==> config.mk <==
export PLATFORM = ihp-sg13g2
export DESIGN_NAME = regfile_sequencer
export DESIGN_NICKNAME = d
export VERILOG_FILES = /design/src/rtl/regfile_sequencer.sv
export SDC_FILE = /design/constraint.sdc
export NUM_CORES = 1
export LEC_CHECK = 0
export BUFFER_PORTS_ARGS = -buffer_cell sg13g2_buf_2
export CAP_MARGIN = 20
export CORE_MARGIN = 22
export CORE_UTILIZATION = 60
export DETAILED_ROUTE_END_ITERATION = 8
export GPL_TIMING_DRIVEN = 0
export PLACE_DENSITY = 0.88
export SETUP_SLACK_MARGIN = 0.4
export SLEW_MARGIN = 0
export SYNTH_ARGS = -nofsm -noshare
export SYNTH_HDL_FRONTEND = slang
export SYNTH_SLANG_ARGS = --single-unit
==> constraint.sdc <==
create_clock -name clk -period 2.9 [get_ports clk]
set_clock_uncertainty 0.05 [all_clocks]
set_input_delay 0.435 -clock clk [delete_from_list [all_inputs] [get_ports clk]]
set_output_delay 0.435 -clock clk [all_outputs]
set_load 0.01 [all_outputs]
==> src/rtl/regfile_sequencer.sv <==
// Command-driven initiator for an 8 x 16-bit register file.
// It turns one MOVI/MOV/SWAP/PEEK command into a readnum/writenum/write/data_in sequence.
module regfile_sequencer (
    input  logic        clk,
    input  logic        reset,
    input  logic        s,
    input  logic [1:0]  op,
    input  logic [2:0]  rd,
    input  logic [2:0]  rn,
    input  logic [7:0]  imm8,
    input  logic [15:0] rf_data_out,
    output logic [2:0]  readnum,
    output logic [2:0]  writenum,
    output logic        write,
    output logic [15:0] data_in,
    output logic        w,
    output logic [15:0] result
);

    typedef enum logic [2:0] {
        ST_WAIT,
        ST_WR_IMM,
        ST_RD_A,
        ST_RD_B,
        ST_WR_A,
        ST_WR_B,
        ST_PEEK
    } state_t;

    localparam logic [1:0] OP_MOVI = 2'b00;
    localparam logic [1:0] OP_MOV  = 2'b01;
    localparam logic [1:0] OP_SWAP = 2'b10;
    localparam logic [1:0] OP_PEEK = 2'b11;

    state_t      state, state_next;
    logic [1:0]  op_q;
    logic [2:0]  rd_q, rn_q;
    logic [7:0]  imm_q;
    logic [15:0] tmp_a, tmp_b;

    // NOTE: sequential state uses non-blocking assignments so every register
    // samples pre-edge values, independent of statement order.
    always_ff @(posedge clk) begin
        if (reset) state <= ST_WAIT;
        else       state <= state_next;
    end

    always_ff @(posedge clk) begin
        if (reset) begin
            op_q   <= '0;
            rd_q   <= '0;
            rn_q   <= '0;
            imm_q  <= '0;
            tmp_a  <= '0;
            tmp_b  <= '0;
            result <= '0;
        end else begin
            if (state == ST_WAIT && s) begin
                op_q  <= op;
                rd_q  <= rd;
                rn_q  <= rn;
                imm_q <= imm8;
            end
            if (state == ST_RD_A) tmp_a  <= rf_data_out;
            if (state == ST_RD_B) tmp_b  <= rf_data_out;
            if (state == ST_PEEK) result <= rf_data_out;
        end
    end

    // The command is dispatched from the live op in WAIT; later states follow op_q.
    always_comb begin
        state_next = state;
        unique case (state)
            ST_WAIT: begin
                if (s) begin
                    unique case (op)
                        OP_MOVI: state_next = ST_WR_IMM;
                        OP_MOV:  state_next = ST_RD_A;
                        OP_SWAP: state_next = ST_RD_A;
                        OP_PEEK: state_next = ST_PEEK;
                        default: state_next = ST_WAIT;
                    endcase
                end
            end
            ST_WR_IMM: state_next = ST_WAIT;
            ST_RD_A:   state_next = (op_q == OP_SWAP) ? ST_RD_B : ST_WR_A;
            ST_RD_B:   state_next = ST_WR_A;
            ST_WR_A:   state_next = (op_q == OP_SWAP) ? ST_WR_B : ST_WAIT;
            ST_WR_B:   state_next = ST_WAIT;
            ST_PEEK:   state_next = ST_WAIT;
            default:   state_next = ST_WAIT;
        endcase
    end

    // NOTE: every output gets a default before the case so no path leaves
    // it unassigned, which would otherwise infer a latch.
    always_comb begin
        w        = 1'b0;
        write    = 1'b0;
        readnum  = rn_q;
        writenum = rd_q;
        data_in  = tmp_a;
        unique case (state)
            ST_WAIT:   w = 1'b1;
            ST_WR_IMM: begin
                write   = 1'b1;
                data_in = {{8{imm_q[7]}}, imm_q};
            end
            ST_RD_A:   readnum = rn_q;
            ST_RD_B:   readnum = rd_q;
            ST_WR_A:   write = 1'b1;
            ST_WR_B: begin
                write    = 1'b1;
                writenum = rn_q;
                data_in  = tmp_b;
            end
            ST_PEEK:   readnum = rn_q;
            default:   w = 1'b1;
        endcase
    end

endmodule

==> flow_summary_export.csv, run 1 <==
group,metric,value,unit
run_status,run_status,"finished, violations left",
run_status,failed_checks,"max-fanout violations",
pwr,power_per_cell_area,294.3,nW/um^2
drt,viasPerCell,5.693,
sta,period_share,0.8096,
synthesis,synth_top_cells_by_count,"67 x dfrbpq_1, 65 x a21oi_1, 39 x mux2_1",
die,die_y,146.5,microns
critical_path,timing.critical_path.required,2.41,ns
grt,overflow,0,
critical_path,critical_path_buf_inv_count,7,
clock_tree,cts_tree,"done",
place,finalWeightedCongestion,0.5126,
critical_path,regToRegSetupSlack,1.22,ns
synthesis,synth_top_cell_by_area,"dfrbpq_1",
sta,drv_slew,0,
min_path,hold-path-cell-count,3,
sta,worst_slew_pin_slew,0.2860,ns
final_layout,fin_nets,575,
critical_path,critical_path.reg2reg.startpoint,"state[2]",
min_path,hold_start,"imm8[4]",
grt,antenna_violations_before_repair,0,
synthesis,synth.cell_area,6305,sq um
critical_path,crit_path_max_incr_delay,0.25,ns
synthesis,synth_cells,353,
final_layout,share_of_layout_cells_above_drive_strength_1,0.2069,
critical_path,arrival,1.86,ns
drt,route.detailed.wl_per_inst,26.60,microns
clock_tree,cts_made_buffers,17,
synthesis,yosysMostFrequentCell,"dfrbpq_1",
critical_path,cp_slowest_cell,"buf_1",
clock_tree,post_cts.repair.setup_buffers,0,
grt,globalRoutemetal4Util,0.007979,
grt,total_routing_resource_utilization_after_global_routing,0.09569,
critical_path,crit_path_max_fanout,8,
critical_path,cpLargestDelayFamily,"buffers and inverters",
final_layout,area_delta_synth_final,28.78,%
sta,rsz_0062_raised_after_global_routing,"false",
synthesis,syn-mean-instance-area,17.86,sq um
sta,setup_viol,0,
sta,worst_slew_margin_rel,0.8859,
min_path,min_path_type,"in -> reg",
synthesis,yosys.cell_types.count,27,
sta,tns,0,ns
grt,grt_start_max_net_pins,17,
drt,final_antenna_net_count,0,
grt,globalRoutemetal3Util,0.1394,
clock_tree,cts.sink_count,67,
job,timing.max_cap.violations,0,
die,floorplan.io_pins,75,
clock_tree,clk_pin_slew,0.03,ns
sta,final_critical_path_required_period,2.348,ns
drt,first_iter_violations,242,
synthesis,synth-warning-count,1,
die,initial_core_util,0.6275,
synthesis,synth_top_flop_cell,"dfrbpq_1",
place,hpwlAfterDp,11.64,mm
clock_tree,worst_skew_late_latency,0.33,ns
critical_path,critPathCaptureType,"output pin",
min_path,hold-path-endpoint,"imm_q[4]",
sta,drv_fanout,1,
clock_tree,longest_clk_path_bufs,2,
drt,route.vias.total,3137,
critical_path,worstReg2RegEnd,"tmp_b[14]",
drt,detailedRoute.firstPassIterationCount,4,
drt,routed_wirelength,14.66,mm
critical_path,critPathLaunchType,"register",
die,fp.dieW,146.5,microns
critical_path,critical_path_class,"reg -> out",
place,cell_area_reported_after_detailed_placement,7655,sq um
critical_path,worst-r2r-cell-count,9,
grt,grt_use_metal2,0.2499,
grt,grt_pass1_vias,3286,
drt,drc_errors,0,
sta,fmax,425.9,MHz
die,core_area,10050,sq um
synthesis,postSynthRegisterBits,67,
final_layout,stdcell_area,8119,sq um
die,die_area,21470,sq um
synthesis,synth.area.top_cells,"dfrbpq_1 52%, mux2_1 11%, a21oi_1 9.4%",
clock_tree,cts.hold.buffers_added,0,
critical_path,path_cells,"buf_8 > buf_1 > nand3b_1 > buf_4 > buf_1 > buf_8 > buf_2 > mux2_1 > buf_2",
final_layout,antennaDiodeCount,0,
synthesis,synth.top_cell.area_share,0.5206,
die,placement_rows,26,
clock_tree,clock-root-buffer,"buf_4",
clock_tree,cts-htree-levels,4,
sta,report.final.hold_viol_count,0,
clock_tree,cts_resized,0,
place,count_of_buffers_from_port_buffering,72,
pwr,leakage_power,184.9,nW
grt,grt_pass1_wl,22.51,mm
synthesis,part_of_the_yosys_area_used_for_sequential_elements,0.5206,
grt,peak_usage_layer_in_the_global_routing_report,"Metal2",
pwr,peakVddDrop,3.111,mV
die,n_tap_cell,0,
kinds of logic (layout without fill, tap and decap cells):
family                 Yosys count  count (layout)  synth area share
buffers and inverters           36             168           0.06417
other                            1              67          0.001151
flip-flops                      67              67            0.5206
AO/OA/AOI/OAI                  101             101            0.1468
AND/OR/NAND/NOR                108             108            0.1528
multiplexers                    39              39            0.1122
XOR/XNOR                         1               1          0.002302
sequential cells by signal (all words and copies together) (netlist names):
register / count
rd_q: 3
rn_q: 3
imm_q: 8
tmp_b: 16
result: 16
tmp_a: 16
state: 3
op_q: 2
worst min-delay path: stages:
cell     delay [ns]
buf_2          0.06
nand3_1        0.03
a21oi_1        0.05
cell usage in the layout (no fill, tap or decap), drive strengths merged, types with 3 or more instances in the layout:
cell type	Yosys	routed
inv	3	16
nand3	33	33
nor2	20	20
o21ai	33	33
nor2b	11	11
nand2	3	3
nor3	3	3
dfrbpq	67	67
and2	32	32
a21oi	65	65
tiehi	1	67
buf	33	152
mux2	39	39
through the flow:
stage	hold slack (ns)	power (W)	std cells	worst slack, ns	utilization
after detailed placement	0.2465	0.001696	521	0.8186	0.7618
after floorplan	0.2316	0.001557	419	1.672	-
after CTS	0.2108	0.002394	551	0.4515	0.8079
final	0.2284	0.002390	551	0.5523	0.8081
after global routing	0.2107	0.002465	551	0.4692	0.8081
after global placement	0.2450	0.001662	491	1.459	0.7402
cell type report:
type	count	area, sq um
Clock buffer	17	391.9
Clock inverter	13	70.76
Buffer	33	386.5
Tie cell	67	486.3
Sequential cell	67	3282
Inverter	3	18.14
Timing Repair Buffer	102	872.7
Multi-Input combinational cell	249	2611
Fill cell	367	1929
metal layers:
| layer | up-vias | wire (microns) |
|---|---|---|
| Metal1 | 1598 | - |
| Metal5 | - | 3 |
| Metal4 | 4 | 872 |
| Metal2 | 1399 | 7823 |
| Metal3 | 136 | 5957 |
worst max-delay path by stage:
stage,start,end,depth (start not counted)
global route,state[2],data_in[6],9
finish,state[2],readnum[2],9
global placement,state[0],data_in[15],6
detailed placement,state[2],readnum[0],9
CTS,state[2],readnum[2],9
floorplan,state[0],data_in[11],6
power breakdown:
part	switching, W	internal, W	total (W)
Clock	0.000270	0.000429	0.000699
Combinational	0.000207	0.000148	0.000355
Sequential	0.0000185	0.00132	0.00134
Total	0.000496	0.00189	0.00239
No activity file was read; power rests on OpenSTA's default activity.
==> run 2: changes to the inputs <==
--- a/config.mk
+++ b/config.mk
@@ -8,10 +8,10 @@
 export BUFFER_PORTS_ARGS = -buffer_cell sg13g2_buf_2
 export CAP_MARGIN = 20
 export CORE_MARGIN = 22
-export CORE_UTILIZATION = 60
+export CORE_UTILIZATION = 56
 export DETAILED_ROUTE_END_ITERATION = 8
 export GPL_TIMING_DRIVEN = 0
-export PLACE_DENSITY = 0.88
+export PLACE_DENSITY = 0.82
 export SETUP_SLACK_MARGIN = 0.4
 export SLEW_MARGIN = 0
 export SYNTH_ARGS = -nofsm -noshare
==> constraint.sdc (replaced) <==
create_clock -name clk -period 2.4 [get_ports clk]
set_clock_uncertainty 0.05 [all_clocks]
set_input_delay 0.36 -clock clk [delete_from_list [all_inputs] [get_ports clk]]
set_output_delay 0.36 -clock clk [all_outputs]
set_load 0.01 [all_outputs]
==> flow_summary_export.csv, run 2 (synthesis results as in run 1) <==
group,metric,value,unit
run_status,run_status,"finished, violations left",
run_status,failed_checks,"max-fanout violations",
sta,worst_slew_pin_slew,0.2928,ns
clock_tree,worst_skew_late_latency,0.33,ns
die,n_tap_cell,0,
pwr,power_per_cell_area,354.3,nW/um^2
pwr,leakage_power,216.7,nW
pwr,peakVddDrop,3.880,mV
place,cell_area_reported_after_detailed_placement,7655,sq um
pwr,power.switching,0.0005996,W
die,placement_rows,27,
critical_path,worstReg2RegEnd,"result[10]",
grt,antenna_violations_before_repair,0,
critical_path,crit_path_max_incr_delay,0.20,ns
critical_path,critical_path_buf_inv_count,7,
sta,rsz_0062_raised_after_global_routing,"false",
drt,routed_wirelength,14.56,mm
die,die_area,22530,sq um
drt,route.metal3.wl,5.709,mm
critical_path,startpoint,"state[2]",
grt,total_routing_resource_utilization_after_global_routing,0.09123,
final_layout,stdcell_area,8179,sq um
clock_tree,cts_made_buffers,17,
drt,final_antenna_net_count,0,
die,initial_core_util,0.5850,
clock_tree,post_cts.repair.setup_buffers,0,
drt,routedLengthmetal2,8.093,mm
drt,route.vias.total,3082,
sta,worst_slew_margin_rel,0.8832,
drt,routed_metal4_length,737,microns
sta,setup_viol,0,
die,die_y,150.1,microns
clock_tree,cts.sink_count,67,
place,count_of_buffers_from_port_buffering,72,
critical_path,regToRegSetupSlack,1.03,ns
place,number_of_instances_in_the_placed_design,521,
min_path,hold-path-endpoint,"imm_q[0]",
critical_path,critical_path.reg2reg.startpoint,"state[0]",
critical_path,critical_path.most_common_cell,"buf_8",
critical_path,critical_path_class,"reg -> out",
final_layout,mostFrequentLayoutCell,"buf_2",
min_path,hold_start,"imm8[0]",
pwr,netSwitchingFraction,0.2069,
drt,drc_errors,0,
drt,viasPerCell,5.593,
critical_path,cp_slowest_cell,"dfrbpq_1",
final_layout,finalNonFillerCells,551,
sta,period_share,0.7978,
pwr,gate_power_share,0.149,
die,core_area,10780,sq um
final_layout,layout_top_registers,"result: 16 flops, tmp_a: 16 flops, tmp_b: 16 flops",
sta,report.final.hold_viol_count,0,
drt,detailedRoute.firstPassIterationCount,4,
grt,grt_pass1_vias,3226,
min_path,hold-path-cell-count,3,
clock_tree,longest_clk_path_bufs,2,
critical_path,timing.critical_path.required,1.99,ns
grt,overflow,0,
clock_tree,cts_tree,"done",
critical_path,path_cells,"buf_8 > buf_2 > nand3b_1 > buf_4 > buf_8 > buf_8 > buf_4 > mux2_1 > buf_2",
sta,drv_slew,0,
clock_tree,cts-htree-levels,4,
final_layout,antennaDiodeCount,0,
critical_path,cpLargestDelayFamily,"buffers and inverters",
final_layout,fin_nets,575,
place,finalWeightedCongestion,0.5098,
sta,drv_fanout,1,
critical_path,critPathCaptureType,"output pin",
die,fp.dieW,150.1,microns
critical_path,worst-r2r-cell-count,8,
pwr,internal_power,0.002298,W
critical_path,arrival,1.50,ns
drt,first_iter_violations,214,
grt,grt_pass1_wl,22.05,mm
drt,route.detailed.wl_per_inst,26.42,microns
final_layout,final.fill_count,478,
final_layout,area_delta_synth_final,29.73,%
job,timing.max_cap.violations,0,
critical_path,crit_path_max_fanout,8,
grt,grt_start_max_net_pins,17,
clock_tree,clk_pin_slew,0.03,ns
critical_path,worstSetupPathDepth,9,
final_layout,post_route_core_utilization,0.7589,
pwr,pwr-share-clk,0.294,
sta,fmax,522.2,MHz
min_path,min_path_type,"in -> reg",
critical_path,critPathLaunchType,"register",
die,floorplan.io_pins,75,
sta,tns,0,ns
sta,final_critical_path_required_period,1.915,ns
final_layout,layout.cells.most_common_list,"92 x buf_2, 67 x dfrbpq_1, 67 x tiehi, 65 x a21oi_1, 39 x mux2_1",
final_layout,share_of_layout_cells_above_drive_strength_1,0.2305,
clock_tree,clock-root-buffer,"buf_4",
pwr,pwr-share-seq,0.557,
place,hpwlAfterDp,11.31,mm
[run 2: changes by cell type in the layout (fill, tap and decap cells not counted)]
| cell | delta |
|---|---|
| buf_2 | +8 |
| buf_8 | +1 |
| buf_4 | +4 |
| buf_1 | -13 |
[run 2: area by class of cell]
cell class | instances | area [sq um] | area share
multi-input combinational | 249 | 2611 | 0.3192
clock buffer | 17 | 391.9 | 0.04791
inverter | 3 | 18.14 | 0.002218
tie | 67 | 486.3 | 0.05945
buffer | 33 | 386.5 | 0.04725
clock inverter | 13 | 70.76 | 0.008651
timing repair buffer | 102 | 932.6 | 0.1140
sequential | 67 | 3282 | 0.4013
[run 2: tightest hold or removal path, stage by stage]
cell and delay [ns]:
buf_2 0.06, nand3_1 0.03, a21oi_1 0.05
[run 2: repair_timing]
action / in CTS / in global routing
resized for setup: 12 / 8
pin swaps: 0 / 0
hold buffers: 0 / 0
endpoints found under the setup margin: 18 / 18
endpoints found under the hold margin: 0 / 0
[run 2: how the worst max path moves through the flow]
| stage | slack, ns | endpoint |
|---|---|---|
| detailed placement | 0.38 | readnum[1] |
| floorplan | 1.25 | data_in[11] |
| global placement | 1.05 | data_in[15] |
| CTS | 0.40 | readnum[1] |
| global route | 0.40 | data_in[11] |
| finish | 0.49 | readnum[2] |
[run 2: power by group through the flow]
stage	Sequential (W)	Clock (W)	Combinational [W]
6_report	0.00161	0.000853	0.000431
5_1_grt	0.00162	0.000907	0.000473
4_1_cts	0.00161	0.000864	0.000421
3_5_place_dp	0.00163	0	0.000415
3_3_place_gp	0.00163	0	0.000381
2_1_floorplan	0.00162	0	0.000257
[run 2: through the flow]
stage,worst slack [ns],total power (W),hold slack (ns)
5_1_grt,0.3954,0.002997,0.1405
4_1_cts,0.4034,0.002899,0.1335
3_3_place_gp,1.045,0.002008,0.2447
3_5_place_dp,0.3814,0.002045,0.2489
6_report,0.4852,0.002898,0.1503
2_1_floorplan,1.247,0.001882,0.2316
[run 2: routing by layer]
metal,share of wire,vias up,track usage
Metal1,-,1600,-
Metal2,0.56,1350,0.2469
Metal3,0.39,130,0.1303
Metal4,0.051,2,0.002942
Metal5,0.0012,-,0
==> run 3: changes to the inputs <==
--- a/config.mk
+++ b/config.mk
@@ -8,10 +8,10 @@
 export BUFFER_PORTS_ARGS = -buffer_cell sg13g2_buf_2
 export CAP_MARGIN = 20
 export CORE_MARGIN = 22
-export CORE_UTILIZATION = 56
+export CORE_UTILIZATION = 50
 export DETAILED_ROUTE_END_ITERATION = 8
 export GPL_TIMING_DRIVEN = 0
-export PLACE_DENSITY = 0.82
+export PLACE_DENSITY = 0.78
 export SETUP_SLACK_MARGIN = 0.4
 export SLEW_MARGIN = 0
 export SYNTH_ARGS = -nofsm -noshare
==> constraint.sdc (replaced) <==
create_clock -name clk -period 1.75 [get_ports clk]
set_clock_uncertainty 0.05 [all_clocks]
set_input_delay 0.2625 -clock clk [delete_from_list [all_inputs] [get_ports clk]]
set_output_delay 0.2625 -clock clk [all_outputs]
set_load 0.01 [all_outputs]
==> flow_summary_export.csv, run 3 (synthesis results as in run 1) <==
group,metric,value,unit
clock_tree,longest_clk_path_bufs,2,
sta,setup_viol,0,
sta,hold_slack,0.05982,ns
grt,grt_pass1_vias,3576,
drt,route.detailed.wl_per_inst,33.17,microns
sta,worst_slew_pin_slew,0.2854,ns
drt,viasPerCell,6.335,
critical_path,critPathLaunchType,"register",
final_layout,mostFrequentLayoutCell,"buf_2",
pwr,peakVddDrop,6.367,mV
drt,route.vias.total,3706,
run_status,run_status,"finished, violations left",
final_layout,regArea,3284,sq um
pwr,power.total,0.004318,W
final_layout,share_of_layout_cells_above_drive_strength_1,0.3009,
final_layout,multi_input_comb_area,2747,sq um
clock_tree,cts_made_buffers,17,
critical_path,critPathCaptureType,"output pin",
grt,overflow,0,
drt,final_antenna_net_count,0,
final_layout,fin_nets,609,
critical_path,timing.critical_path.required,1.44,ns
sta,drv_fanout,1,
final_layout,area_delta_synth_final,48.46,%
die,core_area,12260,sq um
sta,rsz_0062_raised_after_global_routing,"true",
die,initial_core_util,0.5143,
sta,final_critical_path_required_period,1.646,ns
clock_tree,worst_skew_late_latency,0.33,ns
critical_path,arrival,1.33,ns
die,die_area,24430,sq um
grt,grt_start_max_net_pins,17,
sta,worst_slew_margin_rel,0.8862,
final_layout,final.fill_count,443,
clock_tree,cts.hold.buffers_added,0,
job,timing.max_cap.violations,0,
grt,grt_pass1_wl,26.17,mm
die,floorplan.io_pins,75,
final_layout,antennaDiodeCount,0,
drt,routed_wirelength,19.41,mm
die,fp.dieW,156.3,microns
clock_tree,cts-htree-levels,4,
final_layout,layout_top_registers,"result: 16 flops, tmp_a: 16 flops, tmp_b: 16 flops",
grt,total_routing_resource_utilization_after_global_routing,0.1000,
clock_tree,clk_pin_slew,0.03,ns
die,n_tap_cell,0,
clock_tree,cts_tree,"done",
place,hpwlAfterDp,11.90,mm
clock_tree,cts.sink_count,67,
drt,first_iter_violations,376,
place,finalWeightedCongestion,0.5128,
drt,drc_errors,0,
sta,fmax,607.7,MHz
die,die_y,156.3,microns
run_status,failed_checks,"max-fanout violations",
clock_tree,clock-root-buffer,"buf_4",
critical_path,crit_path_max_fanout,7,
die,placement_rows,29,
drt,detailedRoute.firstPassIterationCount,5,
critical_path,critical_path_class,"reg -> out",
grt,antenna_violations_before_repair,0,
pwr,leakage_power,281.3,nW
final_layout,layout.cells.most_common_list,"83 x buf_2, 67 x tiehi, 66 x dfrbpq_1, 48 x a21oi_1, 44 x buf_1",
sta,period_share,0.9403,
sta,drv_slew,0,
min_path,min_path_type,"in -> reg",
pwr,power_per_cell_area,461.3,nW/um^2
sta,report.final.hold_viol_count,0,
place,count_of_buffers_from_port_buffering,72,
==> run 3: cell types whose count changed in the layout (fill, tap and decap cells not counted), sizes merged <==
cell  previous run  this run
buf            152       186
==> run 3: power by group <==
group	total [W]	switching, W	internal [W]
clock network	0.00118	0.000470	0.000711
registers	0.00222	0.0000367	0.00218
logic	0.000916	0.000452	0.000464
total	0.00432	0.000958	0.00336
==> run 3: area by class of cell <==
type,instances,share of cell area
buffer,33,0.06823
clock buffer,17,0.04187
clock inverter,13,0.007560
inverter,3,0.002520
multi-input combinational,249,0.2935
sequential,67,0.3508
tie,67,0.05195
timing repair buffer,136,0.1836
==> run 3: per-stage QoR <==
| stage | util | setup TNS (ns) | setup slack (ns) | std cells | instance area, sq um |
|---|---|---|---|---|---|
| 5_1_grt | 0.7635 | 0 | 0.009269 | 585 | 9360 |
| 3_3_place_gp | 0.6066 | 0 | 0.4817 | 491 | 7437 |
| 2_1_floorplan | - | 0 | 0.6950 | 419 | 6784 |
| 6_report | 0.7635 | 0 | 0.1044 | 585 | 9360 |
| 3_5_place_dp | 0.6244 | -0.4220 | -0.1425 | 521 | 7655 |
| 4_1_cts | 0.7375 | 0 | 0.1103 | 573 | 9041 |
==> run 3: routing by layer <==
metal / global-route usage / vias up / routed length (microns) / part of all wire
Metal4: 0.01410 / 5 / 2175 / 0.11
Metal2: 0.2758 / 1740 / 10030 / 0.52
Metal5: 0 / - / 39 / 0.0020
Metal1: - / 1678 / - / -
Metal3: 0.1303 / 283 / 7158 / 0.37
==> run 3: worst paths after layout <==
path              cells past startpoint      start    endpoint  slack, ns
hold reg to reg                       2  tmp_a[12]   tmp_a[12]       0.26
setup reg to reg                     10   state[2]   tmp_b[14]       0.38
hold / removal                        3      rd[2]     rd_q[2]       0.06
setup / recovery                      9   state[2]  readnum[2]       0.10
==> run 3: timing repair <==
item                       CTS  global route
setup buffers               22            12
gates resized for setup     92            33
pin swaps                    5            14
setup endpoints to repair   53            61
==> run 3: critical path, stage by stage (launching register included) <==
cell and delay, ns:
dfrbpq_2 0.19, buf_8 0.08, buf_16 0.07, nand3b_1 0.12, buf_4 0.11, buf_16 0.07, buf_16 0.07, buf_16 0.07
mux2_1 0.13, buf_2 0.09
